--- src/rtl/mxint8_dot_product_pkg.sv ---
// Shared constants and FSM encoding for the MXINT8 dot-product datapath.
// Scales are E8M0 (bias 127, 0xFF = NaN); elements are 8-bit two's complement.
package mxint8_dot_product_pkg;

  localparam int BLOCK_SIZE           = 32;
  localparam int LANES                = 4;
  localparam int SCALE_WIDTH          = 8;
  localparam int MXINT8_ELEMENT_WIDTH = 8;
  localparam int SCALE_BIAS           = 127;
  localparam logic [SCALE_WIDTH-1:0] SCALE_NAN = 8'hFF;

  typedef enum logic [1:0] {
    ST_IDLE = 2'd0,
    ST_MAC  = 2'd1,
    ST_DONE = 2'd2
  } state_e;

  // Width of a counter that must hold 0..n-1, never narrower than one bit.
  function automatic int cnt_width(input int n);
    return (n > 1) ? $clog2(n) : 1;
  endfunction

endpackage

--- src/rtl/mxint8_lane_mac.sv ---
// Combinational multiply stage: LANES signed 8x8 products summed into one
// partial sum wide enough that the lane additions can never overflow.
module mxint8_lane_mac #(
  parameter int LANES      = 4,
  parameter int ELEM_WIDTH = 8
) (
  input  logic        [LANES*ELEM_WIDTH-1:0]           i_a,
  input  logic        [LANES*ELEM_WIDTH-1:0]           i_b,
  output logic signed [2*ELEM_WIDTH+$clog2(LANES)-1:0] o_psum
);
  import mxint8_dot_product_pkg::*;

  localparam int PROD_W = 2 * ELEM_WIDTH;
  localparam int PSUM_W = PROD_W + $clog2(LANES);

  logic signed [PROD_W-1:0] w_prod [LANES];

  for (genvar gi = 0; gi < LANES; gi++) begin : g_lane
    assign w_prod[gi] = $signed(i_a[gi*ELEM_WIDTH +: ELEM_WIDTH])
                      * $signed(i_b[gi*ELEM_WIDTH +: ELEM_WIDTH]);
  end

  always_comb begin
    o_psum = '0;
    for (int i = 0; i < LANES; i++) begin
      o_psum = o_psum + PSUM_W'(w_prod[i]);
    end
  end

endmodule

--- src/rtl/mxint8_dot_product.sv ---
// MXINT8 block dot product: captures an A/B block pair, accumulates LANES
// products per cycle, then holds the exact sum and combined exponent until taken.
module mxint8_dot_product #(
  parameter int BLOCK_SIZE  = mxint8_dot_product_pkg::BLOCK_SIZE,
  parameter int LANES       = mxint8_dot_product_pkg::LANES,
  parameter int ELEM_WIDTH  = mxint8_dot_product_pkg::MXINT8_ELEMENT_WIDTH,
  parameter int SCALE_WIDTH = mxint8_dot_product_pkg::SCALE_WIDTH,
  parameter int ACC_WIDTH   = 2*ELEM_WIDTH + $clog2(BLOCK_SIZE)
) (
  input  logic                         i_clk,
  input  logic                         i_rst_n,
  input  logic                         i_valid,
  output logic                         o_ready,
  input  logic [SCALE_WIDTH-1:0]       i_a_scale,
  input  logic [SCALE_WIDTH-1:0]       i_b_scale,
  input  logic [BLOCK_SIZE*ELEM_WIDTH-1:0] i_a_elements,
  input  logic [BLOCK_SIZE*ELEM_WIDTH-1:0] i_b_elements,
  output logic                         o_valid,
  input  logic                         i_ready,
  output logic [ACC_WIDTH-1:0]         o_acc,
  output logic [SCALE_WIDTH+1:0]       o_exp,
  output logic                         o_nan
);
  import mxint8_dot_product_pkg::*;

  localparam int BEATS     = BLOCK_SIZE / LANES;
  localparam int CNT_W     = cnt_width(BEATS);
  localparam int LANE_BITS = LANES * ELEM_WIDTH;
  localparam int BLK_BITS  = BLOCK_SIZE * ELEM_WIDTH;
  localparam int PSUM_W    = 2*ELEM_WIDTH + $clog2(LANES);
  localparam int EXP_W     = SCALE_WIDTH + 2;
  localparam logic [CNT_W-1:0] LAST_BEAT  = CNT_W'(BEATS - 1);
  localparam logic [EXP_W-1:0] EXP_OFFSET = EXP_W'(2 * SCALE_BIAS);

  state_e                       r_state;
  state_e                       w_state_next;
  logic                         w_ready;
  logic                         w_valid;
  logic                         w_accept;
  logic                         w_last;
  logic [CNT_W-1:0]             r_cnt;
  logic [BLK_BITS-1:0]          r_a_elems;
  logic [BLK_BITS-1:0]          r_b_elems;
  logic signed [ACC_WIDTH-1:0]  r_acc;
  logic signed [ACC_WIDTH-1:0]  r_result;
  logic [EXP_W-1:0]             r_exp;
  logic                         r_nan;
  logic signed [PSUM_W-1:0]     w_psum;
  logic signed [ACC_WIDTH-1:0]  w_acc_sum;
  logic [EXP_W-1:0]             w_exp;

  always_ff @(posedge i_clk) begin
    if (!i_rst_n) begin
      r_state <= ST_IDLE;
    end else begin
      r_state <= w_state_next;
    end
  end

  always_comb begin
    w_state_next = r_state;
    w_ready      = 1'b0;
    w_valid      = 1'b0;
    w_accept     = 1'b0;
    w_last       = 1'b0;
    case (r_state)
      ST_IDLE: begin
        w_ready = 1'b1;
        if (i_valid) begin
          w_accept     = 1'b1;
          w_state_next = ST_MAC;
        end
      end
      ST_MAC: begin
        if (r_cnt == LAST_BEAT) begin
          w_last       = 1'b1;
          w_state_next = ST_DONE;
        end
      end
      ST_DONE: begin
        // Ready stays low here, so a new block is never taken in the release cycle.
        w_valid = 1'b1;
        if (i_ready) begin
          w_state_next = ST_IDLE;
        end
      end
      default: w_state_next = ST_IDLE;
    endcase
  end

  mxint8_lane_mac #(
    .LANES      (LANES),
    .ELEM_WIDTH (ELEM_WIDTH)
  ) u_lane_mac (
    .i_a    (r_a_elems[LANE_BITS-1:0]),
    .i_b    (r_b_elems[LANE_BITS-1:0]),
    .o_psum (w_psum)
  );

  assign w_acc_sum = r_acc + ACC_WIDTH'(w_psum);
  assign w_exp     = {2'b00, i_a_scale} + {2'b00, i_b_scale} - EXP_OFFSET;

  // Element registers shift down one beat per cycle so the lanes always read the low slice.
  always_ff @(posedge i_clk) begin
    if (!i_rst_n) begin
      r_cnt     <= '0;
      r_acc     <= '0;
      r_result  <= '0;
      r_exp     <= '0;
      r_nan     <= 1'b0;
      r_a_elems <= '0;
      r_b_elems <= '0;
    end else if (w_accept) begin
      r_cnt     <= '0;
      r_acc     <= '0;
      r_exp     <= w_exp;
      r_nan     <= (i_a_scale == SCALE_NAN) || (i_b_scale == SCALE_NAN);
      r_a_elems <= i_a_elements;
      r_b_elems <= i_b_elements;
    end else if (r_state == ST_MAC) begin
      r_cnt     <= r_cnt + CNT_W'(1);
      r_acc     <= w_acc_sum;
      r_a_elems <= r_a_elems >> LANE_BITS;
      r_b_elems <= r_b_elems >> LANE_BITS;
      if (w_last) begin
        r_result <= w_acc_sum;
      end
    end
  end

  assign o_ready = w_ready;
  assign o_valid = w_valid;
  assign o_acc   = r_result;
  assign o_exp   = r_exp;
  assign o_nan   = r_nan;

endmodule

--- config.mk ---
export PLATFORM = ihp-sg13g2
export DESIGN_NAME = mxint8_dot_product
export DESIGN_NICKNAME = d
export VERILOG_FILES = /design/src/rtl/mxint8_dot_product_pkg.sv /design/src/rtl/mxint8_lane_mac.sv /design/src/rtl/mxint8_dot_product.sv
export SDC_FILE = /design/constraint.sdc
export NUM_CORES = 2
export LEC_CHECK = 0
export BUFFER_PORTS_ARGS = -buffer_cell sg13g2_buf_4
export CORE_MARGIN = 20
export CORE_UTILIZATION = 35
export CTS_CLUSTER_SIZE = 7
export DETAILED_ROUTE_END_ITERATION = 16
export GPL_ROUTABILITY_DRIVEN = 0
export PLACE_DENSITY_LB_ADDON = 0.15
export SETUP_SLACK_MARGIN = 0.5
export SYNTH_ARGS = -nofsm -noshare
export SYNTH_HDL_FRONTEND = slang
export SYNTH_SLANG_ARGS = --single-unit
--- constraint.sdc ---
create_clock -name i_clk -period 4.1 [get_ports i_clk]
set_input_delay 0.615 -clock i_clk [delete_from_list [all_inputs] [get_ports i_clk]]
set_output_delay 0.615 -clock i_clk [all_outputs]
set_load 0.02 [all_outputs]
==> impl_metrics.py <==
metrics = {
    "finish": {
        "n_antenna_cell": 0,
        "area_delta_synth_final_pct": 34.4,
        "layout_common_cells": "sg13g2_buf_1 (1655), sg13g2_nand2_1 (1034), sg13g2_a21oi_1 (791)",
        "ratio_of_cells_with_drive_above_1_in_the_final_layout_pct": 13.3,
        "design.final.nets": 9211,
        "layout.cells.most_common": "sg13g2_buf_1",
    },
    "min_path": {
        "class_of_the_most_critical_hold_timing_path": "flip-flop to flip-flop",
        "hold_start": "r_b_elems[42]",
        "worstHoldPathCells": 2,
        "min_delay_endpoint": "r_b_elems[42]",
    },
    "yosys": {
        "seq_cells_post_synth": 570,
        "synth.yosys.warnings": 1,
        "netlist-cell-type-count": 39,
        "synth.cell_area_um2": 81800,
        "syn_inst": 6135,
        "synthDominantCellAreaShare_pct": 34.1,
        "synth.yosys.seq_area_share_pct": 34.1,
        "synthDominantAreaCellType": "sg13g2_dfrbpq_1",
        "synth.top_cells.by_area": "sg13g2_dfrbpq_1 (34%), sg13g2_nand2_1 (9.3%), sg13g2_a21oi_1 (9.0%), sg13g2_xnor2_1 (8.6%), sg13g2_a22oi_1 (7.0%)",
        "syn_area_per_cell_um2": 13.3,
    },
    "setup_path": {
        "critical_path_arrival_ns": 4.96,
        "timing.critical_path.slowest_stage_cell": "sg13g2_dfrbpq_2",
        "r2r_slack_ns": -0.62,
        "critical_path.reg2reg.endpoint": "o_acc[4]",
        "startpoint_of_the_lowest_slack_register_to_register_path": "r_b_elems[8]",
        "cp_most_frequent_cell": "sg13g2_buf_1",
        "setup.worst_path.end_class": "flip-flop",
        "crit_type": "flip-flop to flip-flop",
        "worstPathRequired_ns": 4.33,
        "crit_path_max_fanout": 6,
        "timing.reg2reg.worst_path_depth": 50,
        "start_kind": "flip-flop",
        "critPathMaxStageDelay_ns": 0.22,
    },
    "power": {
        "power_per_cell_area_nw_per_um2": 189,
        "total_power_w": 0.0207,
        "leakage_nw": 8190,
        "ir_drop_mv": 8.73,
    },
    "routing": {
        "first_pass_iters": 6,
        "ant_nets": 0,
        "finalWirelength_um": 240000,
        "routedLengthmetal2_um": 117000,
        "drt-initial-drc-count": 2496,
        "detailroute.via_count": 49000,
        "drt-vias-per-instance": 5.63,
        "drt_drc_violations_left": 0,
        "metal4WireLength_um": 6990,
        "dr.max_layer_used": "Metal5",
        "wire_per_inst_um": 27.6,
        "routed-wl-metal3_um": 115000,
    },
    "placed_design": {
        "place.detailed.hpwl_um": 202000,
        "buffer_ports.inserted": 565,
        "place_worst_setup_slack_ns": -0.573,
    },
    "floorplanning": {
        "die_h_um": 523,
        "top_level_ports": 566,
        "initial_core_util_pct": 35.3,
        "design.core.area_um2": 232000,
        "design.die.area_um2": 274000,
        "chipWidth_um": 523,
        "num_rows": 127,
        "tapcell.inserted": 0,
    },
    "sta": {
        "fmax_mhz": 212,
        "setup_viol": 20,
        "worst_clock_skew_ns": 0.0239,
        "final-hold-violation-count": 0,
        "slew-limit-headroom_pct": 65.7,
        "unrepaired_setup_endpoints_after_global_routing": "true",
        "finalCriticalPeriod_ns": 4.72,
        "maxSlewViolCount": 0,
        "setup_slack_ns": -0.621,
        "timing_worst_slew_pin_value_ns": 0.861,
        "drv_fanout": 1,
        "timing.final.crit_share_pct": 115,
    },
    "grt": {
        "pin_count_of_the_biggest_net_entering_global_routing": 17,
        "antenna_found_initial": 3,
        "first_global_vias": 49600,
        "grt_overflow_total": 0,
        "total_track_usage_pct": 11.1,
        "first_pass_grt_wire_length_um": 354000,
    },
    "run": {
        "maxCapViolCount": 0,
    },
    "clocking": {
        "cts_max_level": 4,
        "cts_tree": "built",
        "cts.reportedPaths.clkPinSlew_ns": 0.03,
        "post_cts_hold_buffer_count": 0,
        "inserted_clock_buffers": 99,
        "cts_num_sinks": 570,
        "max-clock-path-buffers": 3,
        "clock_insertion_delay_at_the_later_pin_of_the_skew_report_ns": 0.37,
        "cts.root.buffer_cell": "sg13g2_buf_16",
    },
    "run_status": {
        "status": "complete, but fails checks",
        "failed_checks": "fanout limit, setup timing",
    },
}
-- worst max-delay path, delay by kind of cell (launching register included) --
kind	cells	cell delay [ns]
buffers and inverters	36	2.65
AND/OR/NAND/NOR	6	0.54
flip-flops	1	0.22
AO/OA/AOI/OAI	5	0.64
XOR/XNOR	1	0.14
multiplexers	2	0.43
-- cell type report --
type / count / area (um^2)
timing repair buffer: 2568 / 24900
tie: 570 / 4140
fill: 14300 / 122000
sequential: 570 / 28000
clock buffer: 120 / 5180
inverter: 140 / 767
clock inverter: 3 / 18.1
multi-input combinational: 4730 / 47000
-- cells in the mapped netlist --
cell	n
sg13g2_nand2_1	1053
sg13g2_a21oi_1	813
sg13g2_dfrbpq_1	570
sg13g2_a22oi_1	529
sg13g2_buf_1	486
sg13g2_xnor2_1	484
sg13g2_o21ai_1	390
sg13g2_nor2_1	340
sg13g2_xor2_1	188
sg13g2_inv_1	139
sg13g2_nand3_1	137
sg13g2_a21o_1	124
sg13g2_and2_1	108
sg13g2_buf_2	105
sg13g2_nand2b_1	80
sg13g2_nand4_1	79
sg13g2_nor3_1	71
sg13g2_or2_1	67
sg13g2_buf_4	58
sg13g2_nor2b_1	46
sg13g2_buf_8	41
sg13g2_a221oi_1	38
sg13g2_nand3b_1	36
sg13g2_or3_1	28
sg13g2_and3_1	27
sg13g2_and4_1	24
sg13g2_mux2_1	24
sg13g2_nor4_1	20
sg13g2_or4_1	7
sg13g2_a21oi_2	6
sg13g2_buf_16	4
sg13g2_nand2_2	3
sg13g2_nor3_2	3
sg13g2_nor2b_2	2
sg13g2_and2_2	1
sg13g2_and4_2	1
sg13g2_inv_2	1
sg13g2_nor2_2	1
sg13g2_tiehi	1
-- metrics by stage --
step	setup TNS, ns	utilization [%]	cells	cell area [um^2]	hold slack, ns
5_1_grt	-14.71	47.4	8701	110000	0.241
3_5_place_dp	-5.43	44.1	8382	102000	0.290
3_3_place_gp	-3.97	44.1	8381	102000	0.284
4_1_cts	-3.57	47.0	8635	109000	0.275
6_report	-6.96	47.4	8701	110000	0.295
2_1_floorplan	0	-	6704	86000	0.278
-- power by group --
part | internal, W | switching (W) | total, W
clock | 0.00401 | 0.00195 | 0.00597
sequential | 0.00804 | 0.000175 | 0.00821
combinational | 0.00297 | 0.00357 | 0.00655
-- state kept, by name, indices dropped and copies added, names as in the netlist --
register   cells
o_nan          1
r_b_elems    256
r_state        2
r_a_elems    256
o_acc         21
r_acc         21
r_cnt          3
o_exp         10
-- how the worst max path moves through the flow --
stage | start | end | cells past startpoint
after floorplan | r_b_elems[1] | r_acc[19] | 33
after detailed placement | r_a_elems[11] | o_acc[19] | 30
after global placement | r_a_elems[8] | o_acc[19] | 30
final | r_b_elems[8] | o_acc[4] | 50
after global routing | r_b_elems[1] | o_acc[4] | 50
after CTS | r_b_elems[4] | r_acc[19] | 35
-- metal layers --
layer | global-route usage, % | vias to the layer above
Metal1 | - | 26000
Metal2 | 25.1 | 22100
Metal3 | 19.5 | 913
Metal4 | 0.149 | 12
Metal5 | 0 | -
-- kinds of logic after synthesis --
group	share of synthesized area [%]
XOR/XNOR	11.9
flip-flops	34.1
AO/OA/AOI/OAI	23.1
multiplexers	0.532
AND/OR/NAND/NOR	21.5
buffers and inverters	8.85
other	0.00887
-- timing repair --
action	4_1_cts	5_1_grt
setup buffers	130	66
pin swaps	138	128
resized for setup	85	118
setup endpoints to repair	27	30
No activity file was read; power rests on OpenSTA's default activity.
